This design was run with a modified .lib file in place of the original IHP SG13G2 PDK's. Gate delays, capacitances and power were changed (see the excerpt below), so these are not the results of the original IHP SG13G2. The PDK's .lef, .gds and wire RC files are unchanged.

`src/rtl/md_scheduler.sv`:
```
// HI/LO scheduler: issues mult/div to external units, owns the HI/LO registers
// and stalls EX while a multi-cycle op is in flight.
module md_scheduler (
    input  logic        clk,
    input  logic        resetn,
    input  logic        ex_valid,
    input  logic [1:0]  MULT,
    input  logic [1:0]  DIV,
    input  logic [1:0]  MFHL,
    input  logic [1:0]  MTHL,
    input  logic [31:0] src_a,
    input  logic [31:0] src_b,
    input  logic        flush,
    output logic [31:0] op_a,
    output logic [31:0] op_b,
    output logic        op_signed,
    output logic        mul_req,
    input  logic [63:0] mul_prod,
    output logic        div_req,
    input  logic        div_done,
    input  logic [31:0] div_q,
    input  logic [31:0] div_r,
    output logic        md_stall,
    output logic [31:0] hilo_rdata
);

    typedef enum logic [1:0] {IDLE, MUL1, MUL2, DIV_WAIT} state_t;

    state_t      state, state_nxt;
    logic [31:0] hi, lo;
    logic        busy, hl_op, issue, issue_mul, issue_div, issue_mthl;

    assign busy       = (state != IDLE);
    assign hl_op      = (|MULT) | (|DIV) | (|MFHL) | (|MTHL);
    assign issue      = ex_valid & ~flush & ~busy & hl_op;
    // MULT wins over an illegal MULT+DIV encoding
    assign issue_mul  = issue & (|MULT);
    assign issue_div  = issue & ~(|MULT) & (|DIV);
    assign issue_mthl = issue & ~(|MULT) & ~(|DIV) & (|MTHL);

    assign div_req    = (state == DIV_WAIT);
    assign md_stall   = ex_valid & busy & hl_op;
    assign hilo_rdata = MFHL[1] ? hi : lo;

    always_comb begin
        state_nxt = state;
        case (state)
            IDLE:     if (issue_mul) state_nxt = MUL1;
                      else if (issue_div) state_nxt = DIV_WAIT;
            MUL1:     state_nxt = MUL2;
            MUL2:     state_nxt = IDLE;
            DIV_WAIT: if (div_done) state_nxt = IDLE;
            default:  state_nxt = IDLE;
        endcase
    end

    always_ff @(posedge clk or negedge resetn) begin
        if (!resetn) begin
            state     <= IDLE;
            hi        <= '0;
            lo        <= '0;
            op_a      <= '0;
            op_b      <= '0;
            op_signed <= 1'b0;
            mul_req   <= 1'b0;
        end else begin
            state   <= state_nxt;
            mul_req <= issue_mul;
            // operands stay frozen for the whole op; issue only happens from IDLE
            if (issue_mul || issue_div) begin
                op_a      <= src_a;
                op_b      <= src_b;
                op_signed <= issue_mul ? MULT[0] : DIV[0];
            end
            if (state == MUL2) begin
                hi <= mul_prod[63:32];
                lo <= mul_prod[31:0];
            end else if (state == DIV_WAIT && div_done) begin
                hi <= div_r;
                lo <= div_q;
            end else if (issue_mthl) begin
                if (MTHL[1]) hi <= src_a;
                if (MTHL[0]) lo <= src_a;
            end
        end
    end

endmodule

```
`config.mk`:
```
export PLATFORM = ihp-sg13g2
export DESIGN_NAME = md_scheduler
export DESIGN_NICKNAME = d
export VERILOG_FILES = /design/src/rtl/md_scheduler.sv
export SDC_FILE = /design/constraint.sdc
export NUM_CORES = 1
export LEC_CHECK = 0
export CAP_MARGIN = 20
export CORE_UTILIZATION = 60
export CTS_CLUSTER_DIAMETER = 40
export DETAILED_ROUTE_END_ITERATION = 7
export DONT_BUFFER_PORTS = 1
export GPL_TIMING_DRIVEN = 0
export LIB_FILES = /design/modified/sg13g2_stdcell_typ_1p20V_25C.lib
export PLACE_DENSITY = 0.79
export SLEW_MARGIN = 20
export SYNTH_ARGS = -nofsm -noshare
export SYNTH_HDL_FRONTEND = slang
export SYNTH_SLANG_ARGS = --single-unit
```
`constraint.sdc`:
```
create_clock -name clk -period 1.47 [get_ports clk]
set_input_delay 0.147 -clock clk [delete_from_list [all_inputs] [get_ports clk]]
set_output_delay 0.147 -clock clk [all_outputs]
set_load 0.02 [all_outputs]
```
`ihp-sg13g2_excerpts/config.mk`:
```
# Some lines of ihp-sg13g2/config.mk
# The design's config.mk overrides what is set with ?=.
export DONT_USE_CELLS += \
sg13g2_lgcp_1 \
sg13g2_sighold \
sg13g2_slgcp_1 \
sg13g2_dfrbp_2
export CORE_MARGIN ?= 17.5
export PLACE_DENSITY ?= 0.65
export MIN_ROUTING_LAYER    ?= Metal2
export MAX_ROUTING_LAYER    ?= Metal5
```
`ihp-sg13g2_excerpts/tech.lef`:
```
# Some lines of ihp-sg13g2/lef/sg13g2_tech.lef
LAYER Metal2
  TYPE ROUTING ;
  DIRECTION VERTICAL ;
  PITCH 0.48 ;
  WIDTH 0.20 ;
END Metal2
LAYER Metal3
  TYPE ROUTING ;
  DIRECTION HORIZONTAL ;
  PITCH 0.42 ;
  WIDTH 0.20 ;
END Metal3
LAYER Metal4
  TYPE ROUTING ;
  DIRECTION VERTICAL ;
  PITCH 0.48 ;
  WIDTH 0.20 ;
END Metal4
LAYER Metal5
  TYPE ROUTING ;
  DIRECTION HORIZONTAL ;
  PITCH 0.42 ;
  WIDTH 0.20 ;
END Metal5
# Some lines of ihp-sg13g2/lef/sg13g2_stdcell.lef
SITE CoreSite
  CLASS CORE ;
  SIZE 0.48 BY 3.78 ;
END CoreSite
```
`ihp-sg13g2_excerpts/setRC.tcl`:
```
# Some lines of ihp-sg13g2/setRC.tcl
# Resistance in kohm and capacitance in pF, per um of wire. Final timing uses extracted values instead.
set_layer_rc -layer Metal2 -resistance 2.53519E-03 -capacitance 1.69121E-04
set_layer_rc -layer Metal3 -resistance 1.54329E-03 -capacitance 1.82832E-04
set_layer_rc -layer Metal4 -resistance 6.31424E-04 -capacitance 1.66454E-04
set_layer_rc -layer Metal5 -resistance 6.84051E-04 -capacitance 8.57431E-05
set_wire_rc -signal -resistance 2.07259E-03 -capacitance 1.73072E-04
set_wire_rc -clock -resistance 2.48603E-03 -capacitance 1.44812E-04
```
`ihp-sg13g2_excerpts/modified/cells.lib`:
```
/* modified .lib: these are not the original PDK's values */
/* Excerpt of the modified library that the flow read. Cells: for some kinds of gate, the type with
   the most instances after synthesis of the first run. It also covers part of the worst setup path
   after synthesis of the first run. Delay tables are given for some arcs of that path, cut to the
   rows and columns near its slews and loads. Where several tables fit an arc's edges, the slowest
   sets its delay; tables that set no delay on this path are left out. Further tables are examples,
   with their first few index points only. Everything else is left out. */
/* /design/modified/sg13g2_stdcell_typ_1p20V_25C.lib (modified) */
library (sg13g2_stdcell_typ_1p20V_25C) {
  delay_model : table_lookup;
  capacitive_load_unit (1,pf);
  leakage_power_unit : "1pW";
  time_unit : "1ns";
  voltage_unit : "1V";
  nom_voltage : 1.2;
  power_lut_template (POWER_7x7ds1) {
    variable_1 : input_transition_time;
    variable_2 : total_output_net_capacitance;
  }
  lu_table_template (TIMING_DELAY_7x7ds1) {
    variable_1 : input_net_transition;
    variable_2 : total_output_net_capacitance;
  }
  power_lut_template (passive_POWER_7x1ds1) {
    variable_1 : input_transition_time;
  }
  cell (sg13g2_a22oi_1) {
    area : 10.8486;
    cell_leakage_power : 316.612;
    pin (Y) {
      direction : "output";
      function : "!((A1*A2)+(B1*B2))";
      timing () {
        related_pin : "A1";
        timing_sense : negative_unate;
        timing_type : combinational;
        cell_rise (TIMING_DELAY_7x7ds1) {
          index_1 ("0.0186, 0.0966");
          index_2 ("0.001, 0.0234, 0.039");
          values ( \
            "0.0362305, 0.124318, 0.184746", \
            "0.0549588, 0.146634, 0.207311" \
          );
        }
      }
    }
    pin (A1) {
      direction : "input";
      capacitance : 0.00347604;
    }
    pin (A2) {
      direction : "input";
      capacitance : 0.00346717;
    }
    pin (B1) {
      direction : "input";
      capacitance : 0.00340241;
    }
    pin (B2) {
      direction : "input";
      capacitance : 0.00337724;
    }
  }
  cell (sg13g2_and2_1) {
    area : 9.072;
    cell_leakage_power : 368.795;
    pin (X) {
      direction : "output";
      function : "(A*B)";
      timing () {
        related_pin : "A";
        timing_sense : positive_unate;
        timing_type : combinational;
        cell_rise (TIMING_DELAY_7x7ds1) {
          index_1 ("0.0186, 0.0966, 0.174");
          index_2 ("0.001, 0.0234");
          values ( \
            "0.0497231, 0.101311", \
            "0.0738654, 0.126184", \
            "0.0897082, 0.142646" \
          );
        }
      }
    }
    pin (A) {
      direction : "input";
      capacitance : 0.00274596;
    }
    pin (B) {
      direction : "input";
      capacitance : 0.00273901;
    }
  }
  cell (sg13g2_buf_1) {
    area : 7.2576;
    cell_leakage_power : 274.689;
    pin (X) {
      direction : "output";
      function : "A";
    }
    pin (A) {
      direction : "input";
      capacitance : 0.00314611;
    }
  }
  cell (sg13g2_buf_16) {
    area : 45.36;
    pin (X) {
      direction : "output";
      function : "A";
      timing () {
        related_pin : "A";
        timing_sense : positive_unate;
        timing_type : combinational;
        cell_rise (TIMING_DELAY_7x7ds1) {
          index_1 ("0.0186, 0.0966, 0.174");
          index_2 ("0.001, 0.3744");
          values ( \
            "0.0436563, 0.101355", \
            "0.0730158, 0.131645", \
            "0.0920603, 0.152262" \
          );
        }
      }
    }
    pin (A) {
      direction : "input";
      capacitance : 0.0236994;
    }
  }
  cell (sg13g2_dfrbpq_1) {
    area : 48.9888;
    cell_leakage_power : 934.244;
    pin (Q) {
      direction : "output";
      function : "IQ";
      timing () {
        related_pin : "CLK";
        timing_sense : non_unate;
        timing_type : rising_edge;
        cell_fall (TIMING_DELAY_7x7ds1) {
          index_1 ("0.0186, 0.0966");
          index_2 ("0.0234, 0.039, 0.0648");
          values ( \
            "0.227939, 0.265667, 0.327936", \
            "0.26907, 0.306947, 0.369184" \
          );
        }
      }
    }
    pin (CLK) {
      direction : "input";
      capacitance : 0.00315744;
      internal_power () {
        rise_power (passive_POWER_7x1ds1) {
          index_1 ("0.0186, 0.0966, 0.174");
          values ( \
            "0.00905838, 0.00874161, 0.00876326" \
          );
        }
      }
    }
    pin (D) {
      direction : "input";
      capacitance : 0.00161837;
    }
    pin (RESET_B) {
      direction : "input";
      capacitance : 0.00579879;
    }
    ff (IQ,IQN) {
      clear : "RESET_B'";
      clocked_on : "CLK";
      next_state : "D";
    }
  }
  cell (sg13g2_inv_1) {
    area : 5.4432;
    cell_leakage_power : 153.098;
    pin (Y) {
      direction : "output";
      function : "!(A)";
      timing () {
        related_pin : "A";
        timing_sense : negative_unate;
        timing_type : combinational;
        cell_rise (TIMING_DELAY_7x7ds1) {
          index_1 ("0.0186, 0.0966");
          index_2 ("0.001, 0.0234, 0.039");
          values ( \
            "0.0148066, 0.0611258, 0.0922586", \
            "0.02868, 0.0917129, 0.124086" \
          );
        }
      }
    }
    pin (A) {
      direction : "input";
      capacitance : 0.00260938;
    }
  }
  cell (sg13g2_mux2_1) {
    area : 18.144;
    cell_leakage_power : 492.678;
    pin (X) {
      direction : "output";
      function : "(!S*A0)+(S*A1)";
      timing () {
        related_pin : "S";
        timing_sense : negative_unate;
        timing_type : combinational;
        when : "(A0 * !A1)";
        cell_fall (TIMING_DELAY_7x7ds1) {
          index_1 ("0.0186, 0.0966");
          index_2 ("0.001, 0.0234");
          values ( \
            "0.0956388, 0.141232", \
            "0.118674, 0.164218" \
          );
        }
      }
      internal_power () {
        related_pin : "S";
        rise_power (POWER_7x7ds1) {
          index_1 ("0.0186, 0.0966");
          index_2 ("0.001, 0.0234, 0.039");
          values ( \
            "0.00653527, 0.00680931, 0.00682911", \
            "0.00646951, 0.00672965, 0.00677169" \
          );
        }
      }
    }
    pin (A0) {
      direction : "input";
      capacitance : 0.00344788;
    }
    pin (A1) {
      direction : "input";
      capacitance : 0.00357692;
    }
    pin (S) {
      direction : "input";
      capacitance : 0.00626238;
    }
  }
  cell (sg13g2_nand2b_2) {
    area : 14.5152;
    pin (Y) {
      direction : "output";
      function : "!(!A_N*B)";
      timing () {
        related_pin : "A_N";
        timing_sense : positive_unate;
        timing_type : combinational;
        cell_fall (TIMING_DELAY_7x7ds1) {
          index_1 ("0.0186, 0.0966");
          index_2 ("0.001, 0.0468, 0.078");
          values ( \
            "0.0783186, 0.175057, 0.237126", \
            "0.11382, 0.210767, 0.272916" \
          );
        }
      }
    }
    pin (A_N) {
      direction : "input";
      capacitance : 0.00296957;
    }
    pin (B) {
      direction : "input";
      capacitance : 0.00758114;
    }
  }
  cell (sg13g2_nand3_1) {
    area : 9.072;
    cell_leakage_power : 131.649;
    pin (Y) {
      direction : "output";
      function : "!(A*B*C)";
      internal_power () {
        related_pin : "C";
        rise_power (POWER_7x7ds1) {
          index_1 ("0.0186, 0.0966, 0.174");
          index_2 ("0.001, 0.0234");
          values ( \
            "0.00188598, 0.00189554", \
            "0.00171573, 0.00180998", \
            "0.00176375, 0.00176475" \
          );
        }
      }
    }
    pin (A) {
      direction : "input";
      capacitance : 0.00388769;
    }
    pin (B) {
      direction : "input";
      capacitance : 0.00406281;
    }
    pin (C) {
      direction : "input";
      capacitance : 0.00402188;
    }
  }
  cell (sg13g2_nor2b_1) {
    area : 9.072;
    cell_leakage_power : 207.11;
    pin (Y) {
      direction : "output";
      function : "!(A+!B_N)";
    }
    pin (A) {
      direction : "input";
      capacitance : 0.00356665;
    }
    pin (B_N) {
      direction : "input";
      capacitance : 0.00276443;
    }
  }
  cell (sg13g2_nor3_2) {
    area : 16.3296;
    pin (Y) {
      direction : "output";
      function : "!(A+B+C)";
      timing () {
        related_pin : "C";
        timing_sense : negative_unate;
        timing_type : combinational;
        cell_rise (TIMING_DELAY_7x7ds1) {
          index_1 ("0.0186, 0.0966");
          index_2 ("0.001, 0.0468");
          values ( \
            "0.0337975, 0.185074", \
            "0.050755, 0.206472" \
          );
        }
      }
    }
    pin (A) {
      direction : "input";
      capacitance : 0.00702682;
    }
    pin (B) {
      direction : "input";
      capacitance : 0.0070172;
    }
    pin (C) {
      direction : "input";
      capacitance : 0.00679766;
    }
  }
  cell (sg13g2_o21ai_1) {
    area : 9.072;
    cell_leakage_power : 188.694;
    pin (Y) {
      direction : "output";
      function : "!((A1+A2)*B1)";
      timing () {
        related_pin : "A1";
        timing_sense : negative_unate;
        timing_type : combinational;
        cell_rise (TIMING_DELAY_7x7ds1) {
          index_1 ("0.0186, 0.0966");
          index_2 ("0.001, 0.0234, 0.039");
          values ( \
            "0.0474575, 0.158775, 0.234999", \
            "0.0676973, 0.181783, 0.258207" \
          );
        }
      }
    }
    pin (A1) {
      direction : "input";
      capacitance : 0.00394471;
    }
    pin (A2) {
      direction : "input";
      capacitance : 0.0039085;
    }
    pin (B1) {
      direction : "input";
      capacitance : 0.00375527;
    }
  }
}
```
The following results are with the modified .lib, not the original.
# --- After elaboration in Yosys (flattened, before gate mapping) ---
# Cells that the tools add are included.
word_totals:
  regBits: 132
  latch_bits: 0
  ramBits: 0
  mem_bits_ro: 0
  input_bits: 205
  elab_cells: 57
  memories: 0
op_classes:
  n_addsub: 0
  n_mul: 0
  n_div: 0
  magnitude_cmp: 0
  n_eq_ne: 5
  n_shift: 0
  n_mux: 14
  n_bitwise: 17
  n_reduce_logical: 14
ops:
  columns: ["operator", "count"]
  rows:
  - ["$mux 32", 9]
  - ["$and 1x1->1", 10]
  - ["$reduce_bool 3->1", 3]
  - ["$pmux 2 s4", 1]
  - ["$reduce_or 2->1", 4]
  - ["$mux 2", 3]
  - ["$reduce_and 2->1", 3]
  - ["$eq 2x2->1 const B", 2]
  - ["$not 1->1", 4]
  - ["$ne 3x3->1 const B", 1]
  - ["$or 1x1->1", 3]
  - ["$eq 2x1->1 const B", 1]
  - ["$logic_not 2->1", 1]
  - ["$ne 2x1->1 const B", 1]
  - ["$reduce_bool 2->1", 1]
  - ["$logic_and 1x1->1", 1]
  - ["$logic_or 1x1->1", 1]
  - ["$mux 1", 1]

# --- Depth between registers and ports, before layout ---
# Gate-level depths: netlist of the first run.
logic_depth:
  ltp_word: 11
  ltp_mapped: 6
  mapped_depth_nobuf: 4

# --- Worst setup path before layout of the first run ---
# Ideal clock, no wire load.
synth_timing:
  path_kind: "reg2reg"
  from: "reg state[0]"
  to: "reg op_a[0]"
  setup_time_ps: 129
  arrival_time_ps: 878
  setup_slack_ps: 463
  stages_incl_launch_ff: 7
  cell_sequence: "dfrbpq_1 > nand2b_2 > nor3_2 > nor2b_2 > buf_16 > buf_16 > mux2_1"
synth_between:
  elab_chain_len: 7
synth_rtl:
  columns: ["item", "line_no", "text"]
  rows:
  - ["start, declared", "29", "state_t state, state_nxt;"]
  - ["start signal, assigned", "67", "state <= state_nxt;"]
  - ["$reduce_bool 2->1 (*)", "33", "assign busy = (state != IDLE);"]
  - ["$not 1->1 (*)", "35", "assign issue = ex_valid & ~flush & ~busy & hl_op;"]
  - ["$and 1x1->1 (*) (2 in series)", "35", null]
  - ["$and 1x1->1 (2 in series)", "38", "assign issue_div = issue & ~(|MULT) & (|DIV);"]
  - ["$logic_or 1x1->1 (*)", "70", "if (issue_mul || issue_div) begin"]
  - ["end signal, assigned", "71", "op_a <= src_a;"]
  - ["end, declared", "14", "output logic [31:0] op_a,"]
# Every way passes the cells marked *; elsewhere a longest branch is shown, timed or not.
# A chain may end at the register's enable or synchronous reset.

# --- Worst setup path after layout of the first run ---
layout_timing:
  from: "reg state[0]"
  to: "reg op_a[1]"
# Same word-level chain as after synthesis.

# --- Cells and area after synthesis of the first run, for the excerpt's cell types ---
synth_cell_usage:
  columns: ["lib_cell", "count", "total_area_um2"]
  rows:
  - ["mux2_1", 160, 2903.0]
  - ["dfrbpq_1", 132, 6466.5]
  - ["nand3_1", 129, 1170.3]
  - ["a22oi_1", 65, 705.2]
  - ["buf_1", 33, 239.5]
  - ["buf_16", 6, 272.2]
  - ["nor2b_1", 3, 27.2]
  - ["and2_1", 2, 18.1]
  - ["o21ai_1", 2, 18.1]
  - ["inv_1", 2, 10.9]
  - ["nor3_2", 1, 16.3]
  - ["nand2b_2", 1, 14.5]
  - ["other types (13)", 60, 689.5]
  - ["all cells", 596, 12551.4]

# --- Worst setup path after synthesis of the first run, arc by arc ---
# Ideal clock, no wire load.
synth_path_start:
  path_kind: "reg2reg"
  launch_clk_at_ns: 0.0000
synth_path_arcs:
  columns: ["lib_cell", "pins", "edge_in_out", "in_slew_ns", "output_load_pF", "cell_delay_ns"]
  rows:
  - ["dfrbpq_1", "CLK to Q", "rise to fall", 0.0000, 0.0253, 0.2228]
  - ["nand2b_2", "A_N to Y", "fall to fall", 0.0921, 0.0103, 0.1314]
  - ["nor3_2", "C to Y", "fall to rise", 0.0438, 0.0180, 0.0959]
  - ["nor2b_2", "B_N to Y", "rise to rise", 0.1089, 0.0362, 0.1642]
  - ["buf_16", "A to X", "rise to rise", 0.1203, 0.1521, 0.1028]
  - ["buf_16", "A to X", "rise to rise", 0.0426, 0.0632, 0.0624]
  - ["mux2_1", "S to X", "rise to fall", 0.0238, 0.0016, 0.0985]
synth_path_end:
  arrival_time_ns: 0.8779
  t_required_ns: 1.3406
  setup_slack_ns: 0.4628

The following results are with the modified .lib, not the original.
==> impl_metrics.json, run 1 <==
{
  "status": "finished, violations left",
  "violations": "negative hold slack, max-fanout violations",
  "final_layout_size_suffix_gt1_share_pct": 10.08,
  "path_common_cell": "buf_16",
  "place_congestion": 0.6175,
  "via_per_inst": 7.751,
  "die_x_um": 179.7,
  "cp.buffers_inverters": 4,
  "leakage_nw": 813.7,
  "ys_types": 25,
  "ant_nets": 0,
  "crit_path_max_incr_delay_ns": 0.26,
  "ioPinCount": 305,
  "powerDensity_mw_per_mm2": 749.7,
  "synth_nets": 801,
  "drv_cap": 0,
  "clkSinkCount": 132,
  "drv_fanout": 1,
  "r2r_slack_ns": 0.08,
  "p_seq_share_pct": 52.2,
  "clkPwrFrac_pct": 31.1,
  "total_power_w": 0.01177,
  "required_ns": 1.66,
  "dieHeight_um": 179.7,
  "tightest_slew_ns": 0.2654,
  "syn_area_mm2": 0.01255,
  "arrival_ns": 1.58,
  "row_count": 37,
  "cts_inserted_buffers": 49,
  "syn_inst": 596,
  "post-dp-hpwl_mm": 26.43,
  "setup_viol": 0,
  "crit_fanout": 8,
  "criticalPathCategory": "reg2reg",
  "hold_class": "in2async",
  "io_buffers": 0,
  "slew_viol_final": 0,
  "r2r_end": "op_a[1]$_DFFE_PN0P_",
  "internal-power_w": 0.008200,
  "fin_skew_ns": 0.01401,
  "cp_cell_sequence": "nand2b_2 > nor3_2 > nor2b_2 > buf_16 > buf_4 > buf_16 > buf_2 > mux2_1",
  "area_delta_synth_final_pct": 25.03,
  "antenna_cells": 0,
  "cts_max_level": 5,
  "ys_seq_area_share_pct": 51.52,
  "reg2reg_from": "state[0]$_DFFE_PN0P_",
  "relSlewSlack_pct": 89.42,
  "holdWs_ns": -0.04121,
  "path_clk_slew_ns": 0.02,
  "rr_worst_depth": 8,
  "endpoint": "op_a[1]$_DFFE_PN0P_",
  "nets": 977,
  "cts_tree": "built",
  "initialDrtViolationCount": 567,
  "cts_buffer_depth": 3,
  "grt_overflow_total": 0,
  "grt_pass1_wl_mm": 50.90,
  "drc": 0,
  "hold_violations": 21,
  "instances_no_fill": 774,
  "clk_latency_ns": 0.32,
  "fmax_mhz": 719.5,
  "fin_crit_sh_pct": 94.55,
  "swShare_pct": 30.32,
  "crit_family": "buffers and inverters",
  "peakVddDrop_mv": 8.920,
  "postPlaceCellArea_mm2": 0.01290,
  "cpMaxStageDelayCell": "dfrbpq_1",
  "grt_max_degree": 129,
  "tap_cells": 0,
  "antenna_found_initial": 0,
  "stdcell_area_mm2": 0.01570,
  "combPwrFrac_pct": 16.6,
  "totalWireLength_mm": 36.37,
  "wl_per_cell_um": 46.99,
  "coreArea_mm2": 0.02014,
  "cts-root-buf": "buf_8",
  "yosysWarnings": 1,
  "start_util_pct": 62.33,
  "crit_cells": 8,
  "drtPass1Iterations": 5,
  "placed_cells_incl_taps": 644,
  "ys_seq_elements": 132,
  "cp-end-kind": "register",
  "startpoint": "state[0]$_DFFE_PN0P_",
  "num_vias": 5999,
  "finalCriticalPeriod_ns": 1.390,
  "syn_area_per_cell_um2": 21.06,
  "power_switching_w": 0.003568,
  "grt_pass1_vias": 5996,
  "track_usage_pct": 14.57,
  "die_area_mm2": 0.03227,
  "start_kind": "register"
}
-- power groups by stage --
stage | logic, W | clock network (W) | registers, W
after CTS | 0.00192 | 0.00363 | 0.00614
after global placement | 0.00172 | 0 | 0.00611
after global routing | 0.00210 | 0.00382 | 0.00624
after floorplan | 0.00142 | 0 | 0.00594
after detailed placement | 0.00181 | 0 | 0.00615
final | 0.00196 | 0.00366 | 0.00615
-- Yosys cell counts --
cell | count | share of area, %
buf_4 | 2 | 0.23
buf_1 | 33 | 1.9
nor2b_2 | 1 | 0.10
mux2_1 | 160 | 23
nand3_1 | 129 | 9.3
nor2_1 | 2 | 0.12
buf_8 | 7 | 1.3
nor2b_1 | 3 | 0.22
buf_2 | 3 | 0.22
nor4_1 | 1 | 0.087
and3_1 | 1 | 0.10
a22oi_1 | 65 | 5.6
buf_16 | 6 | 2.2
nor3_2 | 1 | 0.13
nand2b_1 | 33 | 2.4
o21ai_1 | 2 | 0.14
a21o_1 | 3 | 0.30
dfrbpq_1 | 132 | 52
and2_1 | 2 | 0.14
nand2b_2 | 1 | 0.12
nand3b_1 | 1 | 0.10
nor4_2 | 1 | 0.17
nor3_1 | 2 | 0.14
a21oi_1 | 3 | 0.22
inv_1 | 2 | 0.087
-- final cells by class --
type | instances | area [um^2]
Sequential cell | 132 | 6467
Fill cell | 703 | 4443
Timing Repair Buffer | 125 | 1604
Multi-Input combinational cell | 411 | 5349
Buffer | 51 | 733.0
Inverter | 2 | 10.89
Clock buffer | 53 | 1533
-- metrics by stage --
stage / utilization [%] / hold slack, ns / worst slack, ns / TNS (ns)
final: 77.94 / -0.04121 / 0.08008 / 0
after CTS: 77.56 / 0.003684 / 0.0007119 / 0
after global routing: 77.94 / 0.0002562 / -0.001024 / -0.001024
after global placement: 62.33 / 0.2179 / 0.3662 / 0
after detailed placement: 64.06 / 0.2240 / -0.2443 / -5.706
after floorplan: - / 0.2122 / 0.4628 / 0
-- cell usage in the layout (no fill, tap or decap), types with 2 or more instances in the layout --
cell	n
a21o_1	3
buf_16	22
nand3_1	129
dfrbpq_1	132
dlygate4sd3_1	75
buf_2	8
inv_1	2
a21oi_1	2
nand2b_1	33
o21ai_1	2
a22oi_1	65
nor2b_1	3
mux2_1	160
nor2_1	2
buf_1	81
and2_1	2
nor3_1	2
buf_4	3
buf_8	40
-- worst min-delay path by stage --
stage / cells past startpoint / slack, ns / startpoint / to
floorplan: 1 / 0.21 / div_done / state[1]$_DFFE_PN0P_
global placement: 1 / 0.22 / div_done / state[1]$_DFFE_PN0P_
detailed placement: 1 / 0.22 / div_done / state[1]$_DFFE_PN0P_
CTS: 3 / 0.004 / mul_prod[5] / lo[5]$_DFFE_PN0P_
global route: 3 / 0.0003 / src_a[19] / hi[19]$_DFFE_PN0P_
finish: 0 / -0.04 / resetn / op_a[25]$_DFFE_PN0P_
-- cell families (layout without fill, tap and decap cells) --
kind of cell	after synthesis	count (layout)	synth area share (%)
multiplexers	160	160	23.13
AO/OA/AOI/OAI	73	73	6.283
buffers and inverters	53	231	5.927
flip-flops	132	132	51.52
AND/OR/NAND/NOR	178	178	13.14
-- layer usage --
| metal | up-vias | global-route usage, % | routed length [um] |
|---|---|---|---|
| Metal5 | - | 0 | 26 |
| Metal1 | 2688 | - | - |
| Metal2 | 2956 | 36.75 | 18360 |
| Metal4 | 6 | 0.7409 | 2027 |
| Metal3 | 349 | 22.34 | 15960 |
-- state kept, by name, indices dropped and copies added (netlist names) --
register	cells
mul_req	1
op_signed	1
lo	32
op_a	32
hi	32
state	2
op_b	32
-- worst reg2reg max path: stages (launching register included) --
cell and delay, ns:
dfrbpq_1 0.26, nand2b_2 0.16, nor3_2 0.10, nor2b_2 0.17
buf_16 0.09, buf_4 0.14, buf_16 0.09, buf_2 0.12
mux2_1 0.13
-- timing repair --
| action | 4_1_cts | 5_1_grt |
|---|---|---|
| hold endpoints to repair | 74 | 3 |
| resized for setup | 3 | 5 |
| setup endpoints to repair | 29 | 27 |
| pin swaps | 0 | 1 |
| setup buffers | 0 | 2 |
| hold buffers | 72 | 3 |
Power figures use the tool's default switching activity.
==> run 2: changes to the inputs <==
Settings changed: HOLD_SLACK_MARGIN set to 0.05.
The following results are with the modified .lib, not the original.
==> run 2 against run 1 <==
Against the previous run: the flow still finishes with violations (negative hold slack, max-fanout violations); final cell count is 9.8% higher; first-iteration DRC count is 44% higher; sequential share of layout area is 2.9 points lower; fmax down 3.1%; combinational power increased by 9%; hold slack improved by 0.016 ns; largest power group unchanged.
==> impl_metrics.json, run 2 (same netlist as run 1, synthesis figures left out) <==
{
  "status": "finished, violations left",
  "violations": "negative hold slack, max-fanout violations",
  "cpMaxStageDelayCell": "dlygate4sd3_1",
  "start_kind": "register",
  "grt_pass1_vias": 6451,
  "drv_fanout": 1,
  "criticalPathCategory": "reg2reg",
  "cts_tree": "built",
  "ant_nets": 0,
  "ioPinCount": 305,
  "area_delta_synth_final_pct": 34.70,
  "cts_buffer_depth": 3,
  "track_usage_pct": 16.20,
  "wl_per_cell_um": 48.95,
  "relSlewSlack_pct": 89.14,
  "finalCriticalPeriod_ns": 1.434,
  "row_count": 37,
  "dieHeight_um": 179.7,
  "crit_family": "buffers and inverters",
  "antenna_cells": 0,
  "powerDensity_mw_per_mm2": 710.5,
  "drtPass1Iterations": 5,
  "arrival_ns": 1.62,
  "grt_pass1_wl_mm": 56.49,
  "peakVddDrop_mv": 8.560,
  "via_per_inst": 7.958,
  "start_util_pct": 62.33,
  "totalWireLength_mm": 41.61,
  "final_cell_mix": "mux2_1 (160), dlygate4sd3_1 (148), dfrbpq_1 (131)",
  "cp.buffers_inverters": 2,
  "grt_max_degree": 110,
  "cts-root-buf": "buf_8",
  "grt_overflow_total": 0,
  "path_common_cell": "dlygate4sd3_1",
  "setup_viol": 0,
  "io_buffers": 0,
  "cts_max_level": 5,
  "tightest_slew_ns": 0.2723,
  "fin_crit_sh_pct": 97.57,
  "nets": 1053,
  "coreArea_mm2": 0.02014,
  "antenna_found_initial": 0,
  "stdcell_area_mm2": 0.01691,
  "slew_viol_final": 0,
  "path_clk_slew_ns": 0.02,
  "post-dp-hpwl_mm": 26.43,
  "hold_class": "in2async",
  "die_x_um": 179.7,
  "place_congestion": 0.6175,
  "initialDrtViolationCount": 817,
  "cp-end-kind": "register",
  "final_layout_size_suffix_gt1_share_pct": 9.412,
  "die_area_mm2": 0.03227,
  "tap_cells": 0,
  "drc": 0,
  "postPlaceCellArea_mm2": 0.01290,
  "crit_fanout": 8,
  "fmax_mhz": 697.2,
  "cp_cell_sequence": "nand2b_2 > nor3_2 > nand3b_1 > dlygate4sd3_1 > nand3_1 > dlygate4sd3_1",
  "drv_cap": 0,
  "hold_violations": 6,
  "holdWs_ns": -0.02506,
  "clkSinkCount": 132,
  "crit_path_max_incr_delay_ns": 0.33,
  "final_common_cell": "mux2_1",
  "num_vias": 6764,
  "cts_inserted_buffers": 49,
  "required_ns": 1.66,
  "fin_skew_ns": 0.01404,
  "total_power_w": 0.01201,
  "leakage_nw": 787.0,
  "clk_latency_ns": 0.32
}
run 2: cell type report:
class | instances | area [um^2]
clock buffers | 53 | 1533
plain buffers | 51 | 733.0
fillers | 573 | 3230
multi-input cells | 411 | 5343
flip-flops and latches | 132 | 6468
inverters | 2 | 10.89
repair buffers | 201 | 2821
run 2: final timing paths:
check / end / slack, ns / start / cells after the start
setup / recovery: op_signed$_DFFE_PN0P_ / 0.04 / state[0]$_DFFE_PN0P_ / 6
hold / removal: lo[24]$_DFFE_PN0P_ / -0.03 / resetn / 0
max in group asynchronous: hi[23]$_DFFE_PN0P_ / 0.61 / resetn / 4
setup reg to reg: op_signed$_DFFE_PN0P_ / 0.04 / state[0]$_DFFE_PN0P_ / 6
hold reg to reg: hi[17]$_DFFE_PN0P_ / 0.30 / hi[17]$_DFFE_PN0P_ / 1
min in group clk: lo[10]$_DFFE_PN0P_ / 0.06 / div_q[10] / 3
run 2: through the flow:
step | TNS (ns) | std cells | util (%) | worst slack [ns] | hold WS [ns]
2_1_floorplan | 0 | 596 | - | 0.4628 | 0.2122
3_5_place_dp | -5.706 | 644 | 64.06 | -0.2443 | 0.2240
4_1_cts | 0 | 837 | 83.07 | 0.0007119 | 0.03982
5_1_grt | -0.009454 | 850 | 83.96 | -0.009454 | 0.05283
3_3_place_gp | 0 | 596 | 62.33 | 0.3662 | 0.2179
6_report | 0 | 850 | 83.96 | 0.03578 | -0.02506
run 2: worst reg2reg max path, delay by kind of cell, from the launching register on:
family	cells	stage delay (ns)
flops	1	0.23
buf+inv	2	0.62
simple gates	4	0.45
run 2: where the power goes:
group | total (W) | switching, W | internal, W
sequential | 0.00618 | 0.000860 | 0.00532
clock | 0.00370 | 0.00167 | 0.00202
combinational | 0.00214 | 0.00121 | 0.000934
run 2: what timing repair did:
| item | 4_1_cts | 5_1_grt |
|---|---|---|
| setup endpoints to repair | 29 | 36 |
| gates resized for setup | 3 | 7 |
| hold endpoints to repair | 156 | 6 |
| setup buffers | 0 | 1 |
| hold buffers | 140 | 8 |
run 2: layer usage:
metal | vias up | global-route usage (%) | wire, um
Metal3 | 613 | 23.24 | 16840
Metal2 | 3292 | 41.48 | 20340
Metal4 | 24 | 2.265 | 4345
Metal5 | - | 0 | 81
Metal1 | 2835 | - | -
==> run 3: changes to the inputs <==
Settings changed: ABC_AREA set to 0, PLACE_DENSITY 0.79 to 0.86.
The following results are with the modified .lib, not the original.
==> run 3 against run 2 <==
Against the previous run: clock power is 1% higher; non-clock buffer count grew 28; critical endpoint is now op_b[10]$_DFFE_PN0P_; clock-buffer cell count did not move; hold slack better by 0.085 ns; fmax is 1.6% lower; sequential share of layout area down 0.76 points; total power up 1.9%; critical path depth up 2; final area up 2.0%; sequential power is 0.6% higher; die area unchanged; first-iteration DRC count up 19%; the run ends with max-fanout violations unresolved.
==> impl_metrics.json, run 3 (same netlist as run 1, synthesis figures left out) <==
{
  "status": "finished, violations left",
  "violations": "max-fanout violations",
  "hold_class": "in2reg",
  "start_kind": "register",
  "finalCriticalPeriod_ns": 1.458,
  "fin_skew_ns": 0.01585,
  "drv_cap": 0,
  "required_ns": 1.67,
  "drc": 0,
  "track_usage_pct": 17.10,
  "clk_latency_ns": 0.33,
  "r2r_end": "op_b[10]$_DFFE_PN0P_",
  "setup_viol": 0,
  "criticalPathCategory": "reg2reg",
  "holdWs_ns": 0.06018,
  "tap_cells": 0,
  "drtPass1Iterations": 5,
  "wl_metal3_mm": 17.56,
  "start_util_pct": 62.33,
  "antenna_found_initial": 0,
  "cts-root-buf": "buf_8",
  "metal2_length_mm": 21.58,
  "multiInputGateArea_mm2": 0.005349,
  "final_layout_size_suffix_gt1_share_pct": 9.112,
  "coreArea_mm2": 0.02014,
  "fin_crit_sh_pct": 99.20,
  "row_count": 37,
  "ioPinCount": 305,
  "nets": 1081,
  "via_per_inst": 8.240,
  "grt_max_degree": 54,
  "ant_nets": 0,
  "peakVddDrop_mv": 11.19,
  "powerDensity_mw_per_mm2": 709.4,
  "path_clk_slew_ns": 0.02,
  "instances_no_fill": 878,
  "fill_cells": 555,
  "leakage_nw": 768.6,
  "cp-end-kind": "register",
  "dieHeight_um": 179.7,
  "cts_inserted_buffers": 49,
  "placed_cells_incl_taps": 644,
  "fin_util_pct": 85.67,
  "slew_viol_final": 0,
  "whs_endpoint": "hi[3]$_DFFE_PN0P_",
  "holdCritStartpoint": "mul_prod[35]",
  "crit_fanout": 8,
  "cts_tree": "built",
  "die_area_mm2": 0.03227,
  "final_common_cell": "dlygate4sd3_1",
  "place_congestion": 0.6061,
  "dr_wl_metal4_mm": 6.396,
  "total_power_w": 0.01224,
  "grt_pass1_wl_mm": 58.88,
  "totalWireLength_mm": 45.71,
  "antenna_cells": 0,
  "seqCellArea_mm2": 0.006468,
  "relSlewSlack_pct": 88.25,
  "reg2reg_from": "state[0]$_DFFE_PN0P_",
  "clkSinkCount": 132,
  "io_buffers": 0,
  "num_vias": 7235,
  "tightest_slew_ns": 0.2946,
  "post-cts-setup-buffers": 0,
  "drv_fanout": 1,
  "grt_pass1_vias": 6618,
  "fmax_mhz": 685.7,
  "area_delta_synth_final_pct": 37.43,
  "arrival_ns": 1.65,
  "die_x_um": 179.7,
  "cts_max_level": 5,
  "hold_violations": 0,
  "whs_path_depth": 3,
  "r2r_slack_ns": 0.01,
  "rsz0062_at_grt": "no",
  "rr_worst_depth": 8,
  "final_cell_mix": "dlygate4sd3_1 (163), mux2_1 (160), dfrbpq_1 (131)",
  "initialDrtViolationCount": 973,
  "cts_buffer_depth": 3,
  "grt_overflow_total": 0,
  "post-dp-hpwl_mm": 26.67,
  "wl_per_cell_um": 52.06
}
[run 3: changes by cell type in the layout (fill, tap and decap cells not counted)]
cell / change
a21oi_1: -1
a21oi_2: +1
buf_1: +14
buf_2: -1
dlygate4sd3_1: +15
[run 3: worst max-delay path: stages, from the launching register on]
cell and delay (ns):
dfrbpq_2 0.24, nand2b_2 0.13, nor3_2 0.13, nor2b_2 0.18
buf_16 0.09, buf_4 0.14, buf_16 0.08, buf_1 0.18
mux2_1 0.16
[run 3: how the worst max path moves through the flow]
| stage | startpoint | to | slack, ns |
|---|---|---|---|
| final | state[0]$_DFFE_PN0P_ | op_b[10]$_DFFE_PN0P_ | 0.01 |
| after detailed placement | state[0]$_DFFE_PN0P_ | op_b[23]$_DFFE_PN0P_ | -0.29 |
| after CTS | state[0]$_DFFE_PN0P_ | op_b[9]$_DFFE_PN0P_ | 0.02 |
| after global placement | state[0]$_DFFE_PN0P_ | lo[5]$_DFFE_PN0P_ | 0.35 |
| after global routing | state[0]$_DFFE_PN0P_ | op_b[10]$_DFFE_PN0P_ | 0.005 |
| after floorplan | state[0]$_DFFE_PN0P_ | op_a[0]$_DFFE_PN0P_ | 0.46 |
[run 3: repair_timing]
item                                   CTS  global route
hold buffers                           140            23
endpoints found under the hold margin  185            17
pin swaps                                0             0
gates resized for setup                  4             6
setup endpoints to repair               30            14
[run 3: cell type report]
| cell class | instances | area share (%) |
|---|---|---|
| multi-input combinational | 411 | 31.00 |
| buffer | 51 | 4.249 |
| sequential | 132 | 37.49 |
| clock buffer | 53 | 8.886 |
| inverter | 2 | 0.06310 |
| timing repair buffer | 229 | 18.31 |
[run 3: routing by layer]
metal,vias to the layer above,part of all wire (%),global-route usage (%)
Metal2,3519,47,43.18
Metal5,-,0.35,0.03342
Metal3,780,38,23.95
Metal1,2892,-,-
Metal4,44,14,3.677
[run 3: report_power, final]
part,internal [W],switching (W)
Clock,0.00202,0.00172
Sequential,0.00532,0.000906
Combinational,0.000947,0.00133
[run 3: stage by stage]
step,cell area [um^2],setup TNS [ns],setup WS (ns)
final,17250,0,0.01172
after global routing,17250,0,0.005203
after CTS,16730,0,0.01575
after detailed placement,12900,-5.589,-0.2946
after global placement,12550,0,0.3549
after floorplan,12550,0,0.4628
